$ cat src/rtl/fetch_unit.sv
// fetch_unit: instruction fetch FSM with valid/ready handoff; jz/jg redirect only when FETCH_BRANCH_EN is defined
module fetch_unit #(
    parameter int N = 32,
    parameter int M = 16,
    parameter logic [M-1:0] RESET_PC = '0
) (
    input  logic         clk,
    input  logic         rst,
    output logic         imem_req,
    output logic [M-1:0] imem_addr,
    input  logic [N-1:0] imem_rdata,
    input  logic         imem_valid,
    output logic [N-1:0] instr,
    output logic         instr_valid,
    input  logic         decode_ready,
    output logic [M-1:0] pc,
    input  logic         is_jz,
    input  logic         is_jg,
    input  logic         cond_zero,
    input  logic         cond_gt,
    input  logic [M-1:0] target,
    input  logic         is_halted,
    output logic         halted
);
    typedef enum logic [1:0] {IDLE, FETCH, HOLD, HALT} state_t;
    state_t state, state_next;
    logic [M-1:0] fetch_pc, next_pc;
    logic accept;
    assign accept = state == HOLD && decode_ready;
`ifdef FETCH_BRANCH_EN
    logic taken;
    assign taken = (is_jz && cond_zero) || (is_jg && cond_gt);
    assign next_pc = taken ? target : pc + M'(1);
`else
    logic unused;
    assign unused = ^{is_jz, is_jg, cond_zero, cond_gt, target};
    assign next_pc = pc + M'(1);
`endif
    always_comb begin
        state_next = state;
        if (is_halted) state_next = HALT;
        else if (state == IDLE) state_next = FETCH;
        else if (state == FETCH && imem_valid) state_next = HOLD;
        else if (accept) state_next = FETCH;
        imem_req = state == FETCH;
        instr_valid = state == HOLD;
        halted = state == HALT;
        imem_addr = fetch_pc;
    end
    always_ff @(posedge clk) begin
        if (rst) begin
            state <= IDLE;
            fetch_pc <= RESET_PC;
            pc <= RESET_PC;
            instr <= '0;
        end else begin
            state <= state_next;
            if (state == FETCH && imem_valid) begin
                instr <= imem_rdata;
                pc <= fetch_pc;
            end
            if (accept) fetch_pc <= next_pc;
        end
    end
endmodule

$ cat config.mk
export PLATFORM = asap7
export DESIGN_NAME = fetch_unit
export DESIGN_NICKNAME = d
export VERILOG_FILES = /design/src/rtl/fetch_unit.sv
export SDC_FILE = /design/constraint.sdc
export NUM_CORES = 1
export LEC_CHECK = 0
export ABC_CLOCK_PERIOD_IN_PS = 380
export CAP_MARGIN = 20
export CORE_ASPECT_RATIO = 1.4
export CORE_MARGIN = 1
export CORE_UTILIZATION = 45
export CORNER = TC
export CTS_CLUSTER_SIZE = 12
export DETAILED_ROUTE_END_ITERATION = 16
export DONT_BUFFER_PORTS = 1
export GPL_TIMING_DRIVEN = 1
export PLACE_DENSITY = 0.66
export SYNTH_ARGS = -nofsm -noshare
export SYNTH_HDL_FRONTEND = slang
export SYNTH_SLANG_ARGS = --single-unit
$ cat constraint.sdc
# times in ps, capacitances in fF
create_clock -name clk -period 380 [get_ports clk]
set_clock_uncertainty 10 [all_clocks]
set_input_delay 76 -clock clk [delete_from_list [all_inputs] [get_ports clk]]
set_output_delay 76 -clock clk [all_outputs]
set_load 5 [all_outputs]
==> impl_metrics.env, run 1 <==
export IMPL_die_w_um=10.23
export IMPL_finalCriticalPeriod_ps=307.5
export IMPL_rows=42
export IMPL_synth_top_flop_cell="DFFHQNx1"
export IMPL_tns_ps=0
export IMPL_netlist_area_um2=42.66
export IMPL_hold_end="imem_addr[7]"
export IMPL_wl_m3_um=357
export IMPL_vias_per_cell=6.753
export IMPL_dpl_hpwl_um=604.4
export IMPL_tritoncts="done"
export IMPL_postCtsSetupRepairBufs=0
export IMPL_r2r_start="pc[1]"
export IMPL_ys_seq_elements=66
export IMPL_drt_total_wl_um=843
export IMPL_vias=2843
export IMPL_syn_inst=337
export IMPL_status="finished, final reports clean"
export IMPL_drive_gt1_share_pct=37.39
export IMPL_slew_headroom_pct=55.70
export IMPL_io_pins=124
export IMPL_fp_dieH_um=13.52
export IMPL_m4_length_um=117
export IMPL_r2r_setup_slack_ps=73
export IMPL_hp_class="primary input to register"
export IMPL_synth_top_area_share_pct=45.11
export IMPL_grt_pass1_wl_um=1311
export IMPL_portBuffers=0
export IMPL_path_clk_slew_ps=21
export IMPL_gr_total_overflow=0
export IMPL_nets=390
export IMPL_syn_nets=394
export IMPL_hold_viol_final=0
export IMPL_cts_buffers_inserted=9
export IMPL_yosysSeqAreaShare_pct=45.11
export IMPL_die_area_um2=138.3
export IMPL_rr_endpoint="imem_addr[14]"
export IMPL_crit_path_max_fanout=9
export IMPL_crit_chain="OR4x1 -> OR5x1 -> OR5x1 -> AO221x2"
export IMPL_drc=0
export IMPL_cts_sinks=66
export IMPL_hold_slack_ps=13.18
export IMPL_p_leak_nw=40.52
export IMPL_ant_nets=0
export IMPL_yosys_area_top_type="DFFHQNx1"
export IMPL_grt_pass1_vias=2743
export IMPL_cts_max_level=3
export IMPL_initialDrtViolationCount=78
export IMPL_n_fill_cell=518
export IMPL_required_ps=427
export IMPL_cp_slowest_cell="OR4x1"
export IMPL_grt_max_degree=39
export IMPL_m2Wirelength_um=288
export IMPL_crit_arrival_ps=354
export IMPL_slew_viol_final=0
export IMPL_power_density_nw_per_um2=9605
export IMPL_synth_warnings=1
export IMPL_grt_total_usage_pct=7.712
export IMPL_drv_cap=0
export IMPL_rsz0062_at_grt="false"
export IMPL_crit_path_start_kind="register"
export IMPL_antenna_cells=0
export IMPL_rr_worst_depth=4
export IMPL_period_share_pct=80.92
export IMPL_synth_cell_types=26
export IMPL_gp_congestion=0.5470
export IMPL_crit_path_end_kind="register"
export IMPL_wl_per_cell_um=2.002
export IMPL_clockRootBuffer="BUFx4"
export IMPL_dr_pass1_iters=4
export IMPL_insertion_delay_ps=61
export IMPL_ir_drop_uv=2864
export IMPL_max_freq_mhz=3252
export IMPL_avgSynthCellArea_um2=0.1266
export IMPL_synth_area_leaders="DFFHQNx1, OA211x2, INVx1, OR2x2, NAND2x1"
export IMPL_synthToLayoutAreaGrowth_pct=7.075
export IMPL_worst_pin_slew_ps=141.8
export IMPL_core_um2=92.47
export IMPL_path_common_cell="OR5x1"
export IMPL_critPathMaxStageDelay_ps=73
export IMPL_hold_start="rst"
export IMPL_clock_path_buffers=2
export IMPL_critical_path_startpoint="pc[1]"
export IMPL_start_util_pct=46.14
export IMPL_setup_viol=0
export IMPL_synth_async_reset_ratio_pct=0
export IMPL_whs_path_depth=2
export IMPL_critPathKind="register to register"
-- final cells by class --
class,count,area (um2),share of cell area [%]
clock buffers,14,1.589,3.479
clock inverters,1,0.07290,0.1596
inverters,71,3.106,6.799
repair buffers,7,0.6561,1.436
multi-input cells,178,18.56,40.63
flip-flops and latches,66,19.25,42.13
well taps,84,2.449,5.362
-- timing repair --
action,CTS,global route
endpoints found under the setup margin,0,0
gates resized for setup,0,0
hold buffers,1,0
endpoints found under the hold margin,1,0
-- state kept, by name (all words and copies together) (netlist names) --
signal / cells
pc: 16
state: 2
imem_addr: 16
instr: 32
-- kinds of logic (layout without fill, tap and decap cells) --
family / Yosys count / in the layout / synth area share [%]
buffers and inverters: 93 / 93 / 11.38
AO/OA/AOI/OAI: 72 / 72 / 19.96
AND/OR/NAND/NOR: 101 / 101 / 21.67
XOR/XNOR: 5 / 5 / 1.880
flip-flops: 66 / 66 / 45.11
-- routing by layer --
metal / up-vias / GRT usage [%] / part of all wire, %
M7: - / 0 / 0
M6: 0 / 0 / 0
M5: 0 / 4.769 / 9.4
M4: 69 / 4.918 / 14
M3: 202 / 13.62 / 42
M2: 1473 / 15.17 / 34
M1: 1099 / - / -
-- per-stage QoR --
step	total power [mW]	setup slack (ps)	util, %	cell area (um2)	cells
5_1_grt	0.4520	62.83	49.40	45.68	421
3_3_place_gp	0.3024	77.58	47.52	43.94	405
6_report	0.4387	72.50	49.40	45.68	421
3_5_place_dp	0.3027	75.75	47.52	43.94	405
2_1_floorplan	0.2986	98.87	-	42.66	337
4_1_cts	0.4427	72.13	49.40	45.68	421
-- synth_stat cells, types with 2 or more instances --
master and instances:
OR4x1 3, AND5x1 4, AND2x2 9, DFFHQNx1 66, NOR2x1 8, OAI21x1 5
OA211x2 55, BUFx2 20, AO221x1 2, INVx1 71, NAND2x1 24, OR3x1 9
OR2x2 32, XNOR2x2 5, BUFx6f 2, OR5x1 3, AO21x1 3, AO32x1 3
AND3x1 6
-- critical path: cells and delay by family, from the launching register on --
family / cells / cell delay [ps]
simple gates: 3 / 188
flops: 1 / 69
compound gates: 1 / 34
-- report_power, final --
group	switching [mW]	leakage [nW]	internal (mW)
Combinational	0.0436	23.8	0.0221
Sequential	0.00741	14.7	0.221
Clock	0.0692	2.04	0.0753
Total	0.120	40.5	0.318
-- worst max path at each step --
| stage | depth (start not counted) | endpoint | slack (ps) |
|---|---|---|---|
| floorplan | 6 | imem_addr[14] | 99 |
| global placement | 4 | imem_addr[14] | 78 |
| detailed placement | 4 | imem_addr[14] | 76 |
| CTS | 4 | imem_addr[14] | 72 |
| global route | 5 | instr[29] | 63 |
| finish | 4 | imem_addr[14] | 73 |
-- layout by cell type (no fill, tap or decap), drive strengths merged, types with 3 or more instances in the layout --
cell    Yosys  routed
AND3        6       6
AO21        3       3
OA211      55      55
AND5        4       4
OR3         9       9
OR5         3       3
DFFHQN     66      66
INV        71      72
NOR2        8       8
AO221       3       3
AO32        3       3
OAI21       5       5
NAND2      24      24
OR4         3       3
BUF        22      21
AND2        9       9
OR2        32      32
XNOR2       5       5
Note: power is estimated with default switching activity, not from simulation.
==> inputs of run 2 (changes only) <==
--- a/config.mk
+++ b/config.mk
@@ -5,7 +5,7 @@
 export SDC_FILE = /design/constraint.sdc
 export NUM_CORES = 1
 export LEC_CHECK = 0
-export ABC_CLOCK_PERIOD_IN_PS = 380
+export ABC_CLOCK_PERIOD_IN_PS = 249
 export CAP_MARGIN = 20
 export CORE_ASPECT_RATIO = 1.4
 export CORE_MARGIN = 1
@@ -15,7 +15,7 @@
 export DETAILED_ROUTE_END_ITERATION = 16
 export DONT_BUFFER_PORTS = 1
 export GPL_TIMING_DRIVEN = 1
-export PLACE_DENSITY = 0.66
+export PLACE_DENSITY = 0.68
 export SYNTH_ARGS = -nofsm -noshare
 export SYNTH_HDL_FRONTEND = slang
 export SYNTH_SLANG_ARGS = --single-unit
==> constraint.sdc (replaced) <==
# times in ps, capacitances in fF
create_clock -name clk -period 249 [get_ports clk]
set_clock_uncertainty 10 [all_clocks]
set_input_delay 49.8 -clock clk [delete_from_list [all_inputs] [get_ports clk]]
set_output_delay 49.8 -clock clk [all_outputs]
set_load 5 [all_outputs]
==> impl_metrics.env, run 2 (same netlist as run 1, synthesis figures left out) <==
export IMPL_required_ps=295
export IMPL_path_clk_slew_ps=20
export IMPL_fp_dieH_um=13.52
export IMPL_slew_headroom_pct=71.66
export IMPL_wl_per_cell_um=1.938
export IMPL_crit_arrival_ps=303
export IMPL_io_pins=124
export IMPL_period_share_pct=103.2
export IMPL_gp_congestion=0.5272
export IMPL_clock_path_buffers=2
export IMPL_crit_path_end_kind="register"
export IMPL_vias=2960
export IMPL_portBuffers=0
export IMPL_gr_total_overflow=0
export IMPL_status="finished with violations"
export IMPL_cts_buffers_inserted=9
export IMPL_finalPower_mw=0.6564
export IMPL_slew_viol_final=0
export IMPL_top_register="instr"
export IMPL_cts_max_level=3
export IMPL_critPathKind="register to register"
export IMPL_vias_per_cell=6.505
export IMPL_synthToLayoutAreaGrowth_pct=15.14
export IMPL_finalCriticalPeriod_ps=257.0
export IMPL_layout_cells_most_common_list="INVx1, DFFHQNx1, OA211x2"
export IMPL_antenna_cells=0
export IMPL_rsz0062_at_grt="true"
export IMPL_drive_gt1_share_pct=45.28
export IMPL_power_switching_mw=0.1812
export IMPL_cts_sinks=66
export IMPL_worst_pin_slew_ps=90.69
export IMPL_dr_pass1_iters=4
export IMPL_hold_viol_final=0
export IMPL_m4_length_um=117
export IMPL_setup_viol=2
export IMPL_fin_util_pct=53.12
export IMPL_power_density_nw_per_um2=13360
export IMPL_grt_pass1_wl_um=1339
export IMPL_p_leak_nw=47.59
export IMPL_die_area_um2=138.3
export IMPL_clkPwrFrac_pct=29.2
export IMPL_comb_power_share_pct=18.0
export IMPL_dpl_hpwl_um=650.1
export IMPL_tritoncts="done"
export IMPL_failed_checks="negative setup slack"
export IMPL_crit_path_max_fanout=4
export IMPL_hp_class="primary input to register"
export IMPL_setup_ws_ps=-8.047
export IMPL_rows=42
export IMPL_wl_m3_um=389
export IMPL_p_int_mw=0.4751
export IMPL_nets=427
export IMPL_start_util_pct=46.14
export IMPL_ir_drop_uv=4019
export IMPL_largest_register_ffs=32
export IMPL_final_common_cell="INVx1"
export IMPL_max_freq_mhz=3890
export IMPL_clockRootBuffer="BUFx4"
export IMPL_core_um2=92.47
export IMPL_die_w_um=10.23
export IMPL_grt_max_degree=33
export IMPL_drc=0
export IMPL_ant_nets=0
export IMPL_drt_total_wl_um=882
export IMPL_crit_path_start_kind="register"
export IMPL_insertion_delay_ps=61
export IMPL_grt_total_usage_pct=7.866
export IMPL_m2Wirelength_um=290
export IMPL_power_frac_seq_pct=52.8
export IMPL_drv_cap=0
export IMPL_grt_pass1_vias=2818
export IMPL_initialDrtViolationCount=44
export IMPL_switching_share_pct=27.60
## run 2: changes by cell type in the layout (fill, tap and decap cells not counted), moves of 2 or more
cell / previous run / this run
INVx1: 71 / 67
BUFx3: 5 / 36
AND2x4: 0 / 2
INVx2: 0 / 4
AND2x2: 9 / 7
BUFx6f: 1 / 6
## run 2: through the flow
stage	area [um2]	worst slack [ps]	hold WS [ps]	instances	TNS [ps]
3_5_place_dp	46.92	-9.018	39.59	436	-19.21
2_1_floorplan	42.69	-20.63	61.31	337	-77.78
3_3_place_gp	46.92	-7.844	39.58	436	-15.06
6_report	49.12	-8.047	6.609	455	-10.61
4_1_cts	48.62	-8.144	5.385	452	-11.27
5_1_grt	49.12	-11.79	3.721	455	-49.25
## run 2: path summary, 6_finish.rpt
kind                              startpoint  depth (start not counted)       endpoint  slack, ps
worst min register to register  imem_addr[8]                          2   imem_addr[8]         69
worst min-delay path            decode_ready                          3   imem_addr[8]          7
worst max register to register         pc[3]                          4  imem_addr[14]         -8
worst max-delay path                   pc[3]                          4  imem_addr[14]         -8
## run 2: timing repair
action / in CTS / in global routing
gates resized for setup: 2 / 7
setup buffers: 2 / 3
pin swaps: 6 / 5
hold buffers: 2 / 0
endpoints found under the hold margin: 9 / 0
endpoints found under the setup margin: 6 / 13
## run 2: layout make-up
type	count	area (um2)
Clock buffer	12	1.312
Timing Repair Buffer	44	4.170
Inverter	71	3.164
Multi-Input combinational cell	178	18.76
Fill cell	507	43.35
Tap cell	84	2.449
Sequential cell	66	19.26
## run 2: metal layers
metal | global-route usage (%) | vias up | share of wire [%]
M3 | 14.51 | 197 | 44
M4 | 4.341 | 74 | 13
M2 | 15.23 | 1517 | 33
M1 | - | 1170 | -
M6 | 0 | 0 | 0
M7 | 0 | - | 0
M5 | 4.982 | 2 | 9.5
## run 2: worst max-delay path, cell delays in order, from the launching register on
cell	delay, ps
DFFHQNx1	56
OR4x1	55
OR5x1	54
OR5x1	42
AO221x2	34
## run 2: power by group through the flow
stage / Clock (mW) / Combinational, mW / Sequential [mW]
2_1_floorplan: 0 / 0.0960 / 0.360
5_1_grt: 0.204 / 0.124 / 0.347
3_3_place_gp: 0 / 0.114 / 0.358
3_5_place_dp: 0 / 0.115 / 0.358
6_report: 0.192 / 0.118 / 0.346
4_1_cts: 0.195 / 0.117 / 0.346
==> inputs of run 3 (changes only) <==
==> constraint.sdc (replaced) <==
# times in ps, capacitances in fF
create_clock -name clk -period 249 [get_ports clk]
set_clock_uncertainty 10 [all_clocks]
set_input_delay 24.9 -clock clk [delete_from_list [all_inputs] [get_ports clk]]
set_output_delay 24.9 -clock clk [all_outputs]
set_load 5 [all_outputs]
==> impl_metrics.env, run 3 (same netlist as run 1, synthesis figures left out) <==
export IMPL_gp_congestion=0.5214
export IMPL_period_share_pct=102.4
export IMPL_die_area_um2=138.3
export IMPL_critPathKind="register to register"
export IMPL_crit_path_end_kind="register"
export IMPL_grt_total_usage_pct=8.258
export IMPL_grt_max_degree=35
export IMPL_status="finished with violations"
export IMPL_fin_util_pct=55.53
export IMPL_drc=0
export IMPL_p_leak_nw=49.12
export IMPL_crit_path_start_kind="register"
export IMPL_required_ps=295
export IMPL_drive_gt1_share_pct=48.77
export IMPL_grt_pass1_vias=3097
export IMPL_vias=3105
export IMPL_ant_nets=0
export IMPL_setup_viol=2
export IMPL_tritoncts="done"
export IMPL_portBuffers=0
export IMPL_die_w_um=10.23
export IMPL_wl_per_cell_um=1.852
export IMPL_slew_viol_final=0
export IMPL_crit_chain="OR3x1 -> OR5x1 -> OR5x1 -> AO221x2"
export IMPL_fp_dieH_um=13.52
export IMPL_dr_pass1_iters=3
export IMPL_top_register="instr"
export IMPL_layout_cells_most_common_list="INVx1, DFFHQNx1, OA211x2"
export IMPL_gr_total_overflow=0
export IMPL_hp_class="primary input to register"
export IMPL_nets=462
export IMPL_failed_checks="negative setup slack"
export IMPL_initialDrtViolationCount=52
export IMPL_finalCriticalPeriod_ps=255.0
export IMPL_drv_cap=0
export IMPL_crit_path_max_fanout=5
export IMPL_core_um2=92.47
export IMPL_setup_ws_ps=-5.985
export IMPL_hold_viol_final=0
export IMPL_path_common_cell="OR5x1"
export IMPL_rsz0062_at_grt="true"
export IMPL_ir_drop_uv=3817
export IMPL_power_density_nw_per_um2=12850
export IMPL_worst_pin_slew_ps=91.46
export IMPL_largest_register_ffs=32
export IMPL_vias_per_cell=6.311
export IMPL_m2Wirelength_um=287
export IMPL_clock_path_buffers=2
export IMPL_dpl_worst_slack_ps=-6.504
export IMPL_wl_m3_um=449
export IMPL_rows=42
export IMPL_io_pins=124
export IMPL_max_freq_mhz=3922
export IMPL_clockRootBuffer="BUFx4"
export IMPL_synthToLayoutAreaGrowth_pct=20.37
export IMPL_crit_arrival_ps=301
export IMPL_cts_sinks=66
export IMPL_antenna_cells=0
export IMPL_start_util_pct=46.14
export IMPL_path_clk_slew_ps=20
export IMPL_slew_headroom_pct=71.42
export IMPL_m4_length_um=114
export IMPL_critPathMaxStageDelay_ps=60
export IMPL_drt_total_wl_um=911
export IMPL_final_common_cell="INVx1"
export IMPL_cp_slowest_cell="OR5x1"
export IMPL_cts_buffers_inserted=9
export IMPL_cts_max_level=3
export IMPL_grt_pass1_wl_um=1415
export IMPL_insertion_delay_ps=61
export IMPL_dpl_hpwl_um=650.3
## run 3: worst paths after layout
kind                start       endpoint  slack, ps  cells past startpoint
max                 pc[6]  imem_addr[14]         -6                      4
min reg2reg  imem_addr[8]   imem_addr[8]         68                      2
max reg2reg         pc[6]  imem_addr[14]         -6                      4
min                   rst       state[1]          3                      3
## run 3: worst max-delay path: cells and delay by family (launching register included)
family / cells / cell delay [ps]
simple gates: 3 / 149
flops: 1 / 57
compound gates: 1 / 34
## run 3: report_power, final
part | switching, mW | leakage (nW) | internal, mW
registers | 0.00840 | 14.7 | 0.338
clock network | 0.0988 | 1.48 | 0.0878
logic | 0.0761 | 32.9 | 0.0508
total | 0.183 | 49.1 | 0.476
## run 3: final cells by class
| cell class | count | area (um2) |
|---|---|---|
| Inverter | 71 | 3.120 |
| Sequential cell | 66 | 19.25 |
| Fill cell | 502 | 41.12 |
| Timing Repair Buffer | 79 | 6.634 |
| Clock buffer | 14 | 1.327 |
| Multi-Input combinational cell | 178 | 18.57 |
| Tap cell | 84 | 2.449 |
## run 3: layer usage
layer  GRT usage (%)  vias up  part of all wire (%)
M1                 -     1242                     -
M2             15.15     1590                    32
M5             3.858        0                   6.6
M6                 0        0                     0
M4             4.645       66                    13
M7                 0        -                     0
M3             16.87      207                    49
## run 3: per-stage QoR
step | std cells | total power, mW | hold slack [ps] | cell area [um2] | TNS (ps)
after floorplan | 337 | 0.4559 | 37.12 | 42.69 | -77.78
after global placement | 437 | 0.4729 | 14.33 | 47.01 | -7.515
after detailed placement | 437 | 0.4739 | 15.31 | 47.01 | -11.36
final | 492 | 0.6596 | 2.662 | 51.35 | -6.849
after global routing | 492 | 0.6804 | 1.354 | 51.35 | -30.98
after CTS | 491 | 0.6653 | 0.03830 | 51.28 | -7.837
## run 3: timing repair
action                                 4_1_cts  5_1_grt
pin swaps                                    6        4
hold buffers                                38        1
gates cloned                                 0        0
resized for setup                            0        0
setup buffers                                2        0
endpoints found under the hold margin       42        1
setup endpoints to repair                    2        6
